## src/rtl/lsu_mem_pkg.sv

```systemverilog
// Shared encodings and helpers for the lsu_mem load/store stage.
package lsu_mem_pkg;

    localparam int LSU_XLEN   = 64;
    localparam int LSU_INFO_W = 6;

    localparam logic [1:0] MEM_OP_NONE  = 2'b00;
    localparam logic [1:0] MEM_OP_LOAD  = 2'b01;
    localparam logic [1:0] MEM_OP_STORE = 2'b10;

    localparam logic [1:0] SIZE_B = 2'b00;
    localparam logic [1:0] SIZE_H = 2'b01;
    localparam logic [1:0] SIZE_W = 2'b10;
    localparam logic [1:0] SIZE_D = 2'b11;

    typedef enum logic [1:0] {
        LSU_IDLE = 2'b00,
        LSU_REQ  = 2'b01,
        LSU_WAIT = 2'b10
    } lsu_state_e;

    // Encoding 2'b11 is reserved and behaves like a non-memory op.
    function automatic logic is_mem_op(input logic [1:0] op);
        return !((op == MEM_OP_NONE) || (op == 2'b11));
    endfunction

    function automatic logic is_aligned(input logic [1:0] size, input logic [2:0] lane);
        case (size)
            SIZE_B:  return 1'b1;
            SIZE_H:  return (lane[0] == 1'b0);
            SIZE_W:  return (lane[1:0] == 2'b00);
            default: return (lane == 3'b000);
        endcase
    endfunction

endpackage

```

## src/rtl/lsu_mem_align.sv

```systemverilog
// Byte-lane steering: load extract/extend and store replicate/write-mask generation.
module lsu_mem_align
    import lsu_mem_pkg::*;
(
    input  logic [1:0]          size,
    input  logic                is_unsigned,
    input  logic [2:0]          lane,
    input  logic [LSU_XLEN-1:0] sdata,
    input  logic [LSU_XLEN-1:0] rdata,
    output logic [LSU_XLEN-1:0] ldata,
    output logic [LSU_XLEN-1:0] wdata,
    output logic [7:0]          wmask
);

    logic [LSU_XLEN-1:0] field;
    logic [7:0]          mask_base;

    assign field = rdata >> {lane, 3'b000};

    always_comb begin
        ldata     = '0;
        wdata     = '0;
        mask_base = 8'h00;
        case (size)
            SIZE_B: begin
                ldata     = is_unsigned ? {56'd0, field[7:0]} : {{56{field[7]}}, field[7:0]};
                wdata     = {8{sdata[7:0]}};
                mask_base = 8'h01;
            end
            SIZE_H: begin
                ldata     = is_unsigned ? {48'd0, field[15:0]} : {{48{field[15]}}, field[15:0]};
                wdata     = {4{sdata[15:0]}};
                mask_base = 8'h03;
            end
            SIZE_W: begin
                ldata     = is_unsigned ? {32'd0, field[31:0]} : {{32{field[31]}}, field[31:0]};
                wdata     = {2{sdata[31:0]}};
                mask_base = 8'h0F;
            end
            default: begin
                ldata     = field;
                wdata     = sdata;
                mask_base = 8'hFF;
            end
        endcase
    end

    // Lanes shifted past byte 7 fall off; only reachable on misaligned accesses.
    assign wmask = mask_base << lane;

endmodule

```

## src/rtl/lsu_mem.sv

```systemverilog
// Load/store stage between exu and wbu on a req/gnt/rvalid data-memory bus.
// Optional feature macro: LSU_MISALIGN_CHECK_EN (misaligned mem ops flagged, no bus access).
//
//   state    | meaning
//   ---------+-------------------------------------------------------------
//   LSU_IDLE | ready for a new op; non-mem ops retire from here in 1 cycle
//   LSU_REQ  | memory request held on the bus until gnt
//   LSU_WAIT | load granted, waiting for rvalid
module lsu_mem
    import lsu_mem_pkg::*;
#(
    parameter int XLEN   = LSU_XLEN,
    parameter int INFO_W = LSU_INFO_W
) (
    input  logic              core_clk,
    input  logic              core_rst,
    input  logic              exu_lsu_valid,
    output logic              lsu_exu_ready,
    input  logic [1:0]        exu_lsu_mem_op,
    input  logic [1:0]        exu_lsu_size,
    input  logic              exu_lsu_unsigned,
    input  logic [XLEN-1:0]   exu_lsu_result,
    input  logic [XLEN-1:0]   exu_lsu_sdata,
    input  logic [4:0]        exu_lsu_dst,
    input  logic [INFO_W-1:0] exu_lsu_type,
    input  logic [XLEN-1:0]   exu_lsu_pc,
    output logic              lsu_mem_req,
    output logic              lsu_mem_we,
    output logic [XLEN-1:0]   lsu_mem_addr,
    output logic [XLEN-1:0]   lsu_mem_wdata,
    output logic [7:0]        lsu_mem_wmask,
    input  logic              mem_lsu_gnt,
    input  logic              mem_lsu_rvalid,
    input  logic [XLEN-1:0]   mem_lsu_rdata,
    output logic              lsu_wbu_valid,
    output logic [4:0]        lsu_wbu_dst,
    output logic [XLEN-1:0]   wbu_dst_data,
    output logic [INFO_W-1:0] lsu_wbu_type,
    output logic [XLEN-1:0]   lsu_wbu_pc,
    output logic              lsu_wbu_misalign
);

    lsu_state_e        state;
    lsu_state_e        state_nxt;

    logic [1:0]        lat_mem_op;
    logic [1:0]        lat_size;
    logic              lat_unsigned;
    logic [XLEN-1:0]   lat_addr;
    logic [XLEN-1:0]   lat_sdata;
    logic [4:0]        lat_dst;
    logic [INFO_W-1:0] lat_type;
    logic [XLEN-1:0]   lat_pc;

    logic              accept;
    logic              acc_mem;
    logic              acc_misalign;
    logic              lat_store;
    logic [XLEN-1:0]   load_data;

    assign accept    = exu_lsu_valid && lsu_exu_ready;
    assign acc_mem   = accept && is_mem_op(exu_lsu_mem_op);
    assign lat_store = (lat_mem_op == MEM_OP_STORE);

`ifdef LSU_MISALIGN_CHECK_EN
    assign acc_misalign = acc_mem && !is_aligned(exu_lsu_size, exu_lsu_result[2:0]);
`else
    assign acc_misalign = 1'b0;
`endif

    always_ff @(posedge core_clk) begin
        if (core_rst) begin
            state <= LSU_IDLE;
        end else begin
            state <= state_nxt;
        end
    end

    always_comb begin
        state_nxt = state;
        case (state)
            LSU_IDLE: if (acc_mem && !acc_misalign) state_nxt = LSU_REQ;
            LSU_REQ:  if (mem_lsu_gnt)    state_nxt = lat_store ? LSU_IDLE : LSU_WAIT;
            LSU_WAIT: if (mem_lsu_rvalid) state_nxt = LSU_IDLE;
            default:  state_nxt = LSU_IDLE;
        endcase
    end

    always_comb begin
        lsu_exu_ready = (state == LSU_IDLE);
        lsu_mem_req   = (state == LSU_REQ);
    end

    always_ff @(posedge core_clk) begin
        if (core_rst) begin
            lat_mem_op   <= MEM_OP_NONE;
            lat_size     <= SIZE_B;
            lat_unsigned <= 1'b0;
            lat_addr     <= '0;
            lat_sdata    <= '0;
            lat_dst      <= '0;
            lat_type     <= '0;
            lat_pc       <= '0;
        end else if (accept) begin
            lat_mem_op   <= exu_lsu_mem_op;
            lat_size     <= exu_lsu_size;
            lat_unsigned <= exu_lsu_unsigned;
            lat_addr     <= exu_lsu_result;
            lat_sdata    <= exu_lsu_sdata;
            lat_dst      <= exu_lsu_dst;
            lat_type     <= exu_lsu_type;
            lat_pc       <= exu_lsu_pc;
        end
    end

    assign lsu_mem_we   = lat_store;
    assign lsu_mem_addr = {lat_addr[XLEN-1:3], 3'b000};

    lsu_mem_align u_align (
        .size        (lat_size),
        .is_unsigned (lat_unsigned),
        .lane        (lat_addr[2:0]),
        .sdata       (lat_sdata),
        .rdata       (mem_lsu_rdata),
        .ldata       (load_data),
        .wdata       (lsu_mem_wdata),
        .wmask       (lsu_mem_wmask)
    );

    // Accept only happens in IDLE, so the branches below are mutually exclusive.
    always_ff @(posedge core_clk) begin
        if (core_rst) begin
            lsu_wbu_valid    <= 1'b0;
            lsu_wbu_misalign <= 1'b0;
            lsu_wbu_dst      <= '0;
            wbu_dst_data     <= '0;
            lsu_wbu_type     <= '0;
            lsu_wbu_pc       <= '0;
        end else begin
            lsu_wbu_valid    <= 1'b0;
            lsu_wbu_misalign <= 1'b0;
            if (accept && !acc_mem) begin
                lsu_wbu_valid <= 1'b1;
                lsu_wbu_dst   <= exu_lsu_dst;
                wbu_dst_data  <= exu_lsu_result;
                lsu_wbu_type  <= exu_lsu_type;
                lsu_wbu_pc    <= exu_lsu_pc;
            end else if (acc_misalign) begin
                lsu_wbu_valid    <= 1'b1;
                lsu_wbu_misalign <= 1'b1;
                lsu_wbu_dst      <= '0;
                wbu_dst_data     <= '0;
                lsu_wbu_type     <= exu_lsu_type;
                lsu_wbu_pc       <= exu_lsu_pc;
            end else if ((state == LSU_REQ) && mem_lsu_gnt && lat_store) begin
                lsu_wbu_valid <= 1'b1;
                lsu_wbu_dst   <= lat_dst;
                wbu_dst_data  <= '0;
                lsu_wbu_type  <= lat_type;
                lsu_wbu_pc    <= lat_pc;
            end else if ((state == LSU_WAIT) && mem_lsu_rvalid) begin
                lsu_wbu_valid <= 1'b1;
                lsu_wbu_dst   <= lat_dst;
                wbu_dst_data  <= load_data;
                lsu_wbu_type  <= lat_type;
                lsu_wbu_pc    <= lat_pc;
            end
        end
    end

endmodule

```

## config.mk

```make
export PLATFORM = ihp-sg13g2
export DESIGN_NAME = lsu_mem
export DESIGN_NICKNAME = d
export VERILOG_FILES = /design/src/rtl/lsu_mem_pkg.sv /design/src/rtl/lsu_mem_align.sv /design/src/rtl/lsu_mem.sv
export SDC_FILE = /design/constraint.sdc
export NUM_CORES = 1
export LEC_CHECK = 0
export ABC_AREA = 1
export BUFFER_PORTS_ARGS = -buffer_cell sg13g2_buf_2
export CAP_MARGIN = 20
export CORE_MARGIN = 20
export CORE_UTILIZATION = 58
export DETAILED_ROUTE_END_ITERATION = 8
export GPL_TIMING_DRIVEN = 0
export PLACE_DENSITY = 0.88
export SETUP_SLACK_MARGIN = 0.1
export SYNTH_ARGS = -nofsm -noshare
export SYNTH_HDL_FRONTEND = slang
export SYNTH_SLANG_ARGS = --single-unit
export TNS_END_PERCENT = 1
```

## constraint.sdc

```tcl
create_clock -name core_clk -period 2 [get_ports core_clk]
set_input_delay 0.4 -clock core_clk [delete_from_list [all_inputs] [get_ports core_clk]]
set_output_delay 0.4 -clock core_clk [all_outputs]
set_load 0.03 [all_outputs]
```

After elaboration in Yosys (flattened, before gate mapping). Index checks and enable logic that the tools add are counted.

Register bits: 350. Input bits: 277. Logic and storage cells: 65.

Eq/ne operators: 9. Shift operators: 2. Multiplexer cells: 26. Reductions and logical operators: 14.

Operators by type and width (number): 64-bit two-way mux (9); 64-bit one-hot mux with 3 select lines (2); 64-bit by 6-bit >> shifter with 64-bit output (1); 8-bit one-hot mux with 3 select lines (1); 6-bit two-way mux (3); 5-bit two-way mux (3); 2-bit equality test (second input constant) (4); 2-bit two-way mux (4); 8-bit by 3-bit << shifter with 8-bit output (1); 1-bit logical AND (6); 2-bit zero test (3); 2-bit one-hot mux with 3 select lines (1); 2-bit by 1-bit equality test with 1-bit output (second input constant) (2); 2-bit by 1-bit inequality test with 1-bit output (second input constant) (2); 1-bit two-way mux (3); 3-bit AND reduction (1); 3-bit nonzero test (1); 1-bit zero test (2); 2-bit inequality test (second input constant) (1); 1-bit logical OR (1).

Logic depth before layout (Yosys ltp).
Depth after elaboration: 7. Depth in mapped cells: 17.

Cells and area by module. From an unflattened synthesis, not the netlist that was laid out.

Cells, all modules: 2957. Area, all modules: 38916.3 um^2.

By module, submodules not included: lsu_mem (instances 1, cells an instance 2359, area an instance 33248.9 um^2, sequential area each 17146.1 um^2); lsu_mem_align (instances 1, cells an instance 598, area an instance 5667.4 um^2, sequential area each 0.0 um^2).

Least setup slack after synthesis. Ideal clock, no wire load.

Path kind: register to output. From: register lat_size[0]. To: output lsu_mem_wdata[45]. Arrival time: 1.142 ns. Data required time: 1.600 ns. Slack: 0.458 ns. Stages on the path, launching flop included: 8. Cells stage by stage: dfrbpq_1 > buf_4 > nor2_2 > buf_1 > buf_1 > o21ai_1 > nand2_1 > o21ai_1.

Longest elaborated chain between the ends: 2. Elaborated cells between the ends (all ways): 4. Those cells by class: eq/ne (2); mux (1); reduce/logical (1).

RTL lines: start: declaration (line lsu_mem.sv:47) `logic [1:0] lat_size;`; start signal: assignment (line lsu_mem.sv:106) `lat_size <= exu_lsu_size;`; 2-bit equality test, or another cell as far along (line lsu_mem_align.sv:24) `case (size)`; 64-bit one-hot mux with 3 select lines * (line lsu_mem_align.sv:24); end: declaration (line lsu_mem.sv:30) `output logic [XLEN-1:0] lsu_mem_wdata,`.

Mark *: on every way between the ends. The rest lies on a longest branch, timed or not.

Worst setup path in the final report.
From: register lat_addr[2]. To: output lsu_mem_wmask[6].

Longest elaborated chain between the ends: 1.

RTL lines: start: declaration (line lsu_mem.sv:49) `logic [XLEN-1:0] lat_addr;`; start signal: assignment (line lsu_mem.sv:108) `lat_addr <= exu_lsu_result;`; 8-bit by 3-bit << shifter with 8-bit output (line lsu_mem_align.sv:49) `assign wmask = mask_base << lane;`; end: declaration (line lsu_mem.sv:31) `output logic [7:0] lsu_mem_wmask,`.

No other way between the ends.

==> impl_metrics.json <==
{
  "synth_top_area_cell": "dfrbpq_1",
  "finalSetupViolCount": 0,
  "synth_warnings": 1,
  "multiInputGateArea_um2": 13110,
  "route.detailed.drc": 0,
  "area_growth_pct": 36.84,
  "drive_gt1_frac": 0.2194,
  "register_area_um2": 17150,
  "wl_per_cell_um": 33.04,
  "vias": 22310,
  "drv_fanout": 0,
  "finalWorstSetupSlack_ps": 49.29,
  "root_buffer": "buf_8",
  "routed_via_density": 6.275,
  "clock_tree.buffer_depth": 3,
  "path_class": "reg -> out",
  "hold_buffers": 0,
  "timing.max_slew.rel_slack": 0.8604,
  "syn_avg_cell_area_um2": 14.54,
  "synth_top_area_frac": 0.4972,
  "rows": 63,
  "leakage_uw": 1.072,
  "pre_cts_ws_ps": -385.5,
  "hp-class": "in -> reg",
  "hpwl_um": 93690,
  "dieWidth_um": 283.9,
  "peakVddDrop_mv": 18.74,
  "power.density_nw_per_um2": 492.3,
  "syn_area_um2": 34490,
  "fin_hold_ws_ps": 273.1,
  "synthTopCellsByArea": "dfrbpq_1 50%, a21oi_1 14%, o21ai_1 12%, nand2_1 4.8%, buf_1 4.5%",
  "taps": 0,
  "syn_inst": 2372,
  "fp.coreArea_um2": 57950,
  "postRouteAntennaNets": 0,
  "crit_path_start_kind": "register",
  "ioPinCount": 557,
  "cts_tree": "done",
  "endpoint_kind": "output pin",
  "fillCellCount": 2226,
  "grt_pass1_vias": 20680,
  "cts_made_buffers": 53,
  "ys_ff_latch": 350,
  "ys_types": 34,
  "outcome": "completed",
  "ys_seq_area_frac": 0.4972,
  "grt_overflow_total": 0,
  "fmax_mhz": 512.6,
  "worstMarginPinSlew_ps": 350.0,
  "rsz0062_at_grt": "true",
  "critPathArrivalTime_ps": 1550,
  "cts.sinks": 350,
  "die_h_um": 283.9,
  "grt_max_degree": 9,
  "antenna_found_initial": 0,
  "port_buffers": 551,
  "fin_skew_ps": 13.27,
  "clk_pin_slew_worst_paths_ps": 30,
  "wl_um": 117500,
  "dieArea_um2": 80570,
  "max_cap_violations": 0,
  "drtIter0Drc": 2577,
  "clk_latency_ps": 330,
  "grt_pass1_wl_um": 162400,
  "drv_slew": 0,
  "period_minus_slack_ps": 1951,
  "routabilityCongestion": 0.6308,
  "initial_core_util": 0.5951,
  "required_ps": 1600,
  "num_antenna_cells": 0,
  "nets": 3829,
  "grtUsageTotal": 0.1779,
  "hold_viol": 0,
  "cp_max_fo": 8,
  "firstDrtPassIters": 5,
  "htreeDepth": 3,
  "min_period_over_period": 0.9754
}
[Yosys cell counts, drive strengths merged]
cell type,instances
a221oi,1
xor2,1
a21o,9
mux2,8
a22oi,29
nand2b,28
tielo,1
and3,1
nand3,56
tiehi,1
nand2,233
buf,290
and2,3
nand3b,1
nor2b,5
nand4,1
inv,247
nor3,7
nor2,113
a21oi,542
or3,1
o21ai,444
dfrbpq,350
[logic make-up after synthesis]
group,Yosys count,share of synthesized area
buffers and inverters,537,0.1240
xor gates and xnor gates,1,0.0004209
AOI/OAI and AO/OA,1025,0.2724
DFF,350,0.4972
other,2,0.0004209
muxes,8,0.004209
and+or+nand+nor,449,0.1014
[placed cells by master (no fill, tap or decap), types with 9 or more instances in the layout]
cell type and count:
buf_2 578, a21oi_1 539, o21ai_1 444, buf_1 375
tiehi 350, dfrbpq_1 349, inv_1 239, nand2_1 225
nor2_1 104, buf_8 72, buf_16 62, nand3_1 56
buf_4 33, a22oi_1 29, nand2b_1 28, nor2_2 9
a21o_1 9
[where the power goes]
part           internal [uW]  switching [uW]
logic                   2230            3980
clock network           3800            2130
registers              10800             315
[stage by stage]
step / cell area (um2) / power (uW) / util / std cells / TNS, ps
final: 47190 / 23230 / 0.8143 / 3555 / 0
after global routing: 47190 / 23860 / 0.8143 / 3555 / -10.93
after CTS: 46600 / 22810 / 0.8041 / 3530 / 0
after detailed placement: 43440 / 16720 / 0.7496 / 3468 / -30550
after global placement: 42040 / 16260 / 0.7254 / 3275 / 0
after floorplan: 37040 / 14440 / - / 2724 / 0
[cell type report]
class	instances	share of cell area
Sequential cell	350	0.3634
Multi-Input combinational cell	1483	0.2779
Timing Repair Buffer	773	0.1539
Buffer	290	0.06997
Inverter	247	0.02964
Clock buffer	57	0.05063
Clock inverter	1	0.0001538
Tie cell	354	0.05444
[path summary, 6_finish.rpt]
check	end	slack, ps	cells past startpoint	start
max	lsu_mem_wmask[6]	50	11	lat_addr[2]
min	lat_sdata[39]	270	3	exu_lsu_sdata[39]
max reg2reg	wbu_dst_data[49]	70	18	lat_addr[2]
min reg2reg	lat_addr[38]	280	2	lat_addr[38]
[per-layer routing]
metal	GRT usage	vias to the layer above	wire (um)
Metal3	0.2655	1859	48220
Metal5	0.001065	-	1219
Metal4	0.03615	182	15010
Metal1	-	10160	-
Metal2	0.4300	10100	53000
[registers in the layout (all words and copies together) (netlist names), 6 cells and up]
name          count
wbu_dst_data     64
lat_pc           64
lat_addr         64
lat_sdata        64
lsu_wbu_type      6
lsu_wbu_pc       64
lat_type          6
[repair_timing]
| action | 4_1_cts | 5_1_grt |
|---|---|---|
| setup buffers | 4 | 25 |
| setup endpoints to repair | 175 | 163 |
| gates resized for setup | 128 | 49 |
| pin swaps | 8 | 5 |
[worst max-delay path, stage by stage (launching register included)]
cell	delay [ps]
dfrbpq_2	190
buf_8	80
buf_16	80
buf_16	70
buf_1	120
nor2_2	80
buf_4	100
buf_4	110
buf_8	90
a21oi_2	30
o21ai_1	80
buf_2	170
No activity file was read; power rests on OpenSTA's default activity.
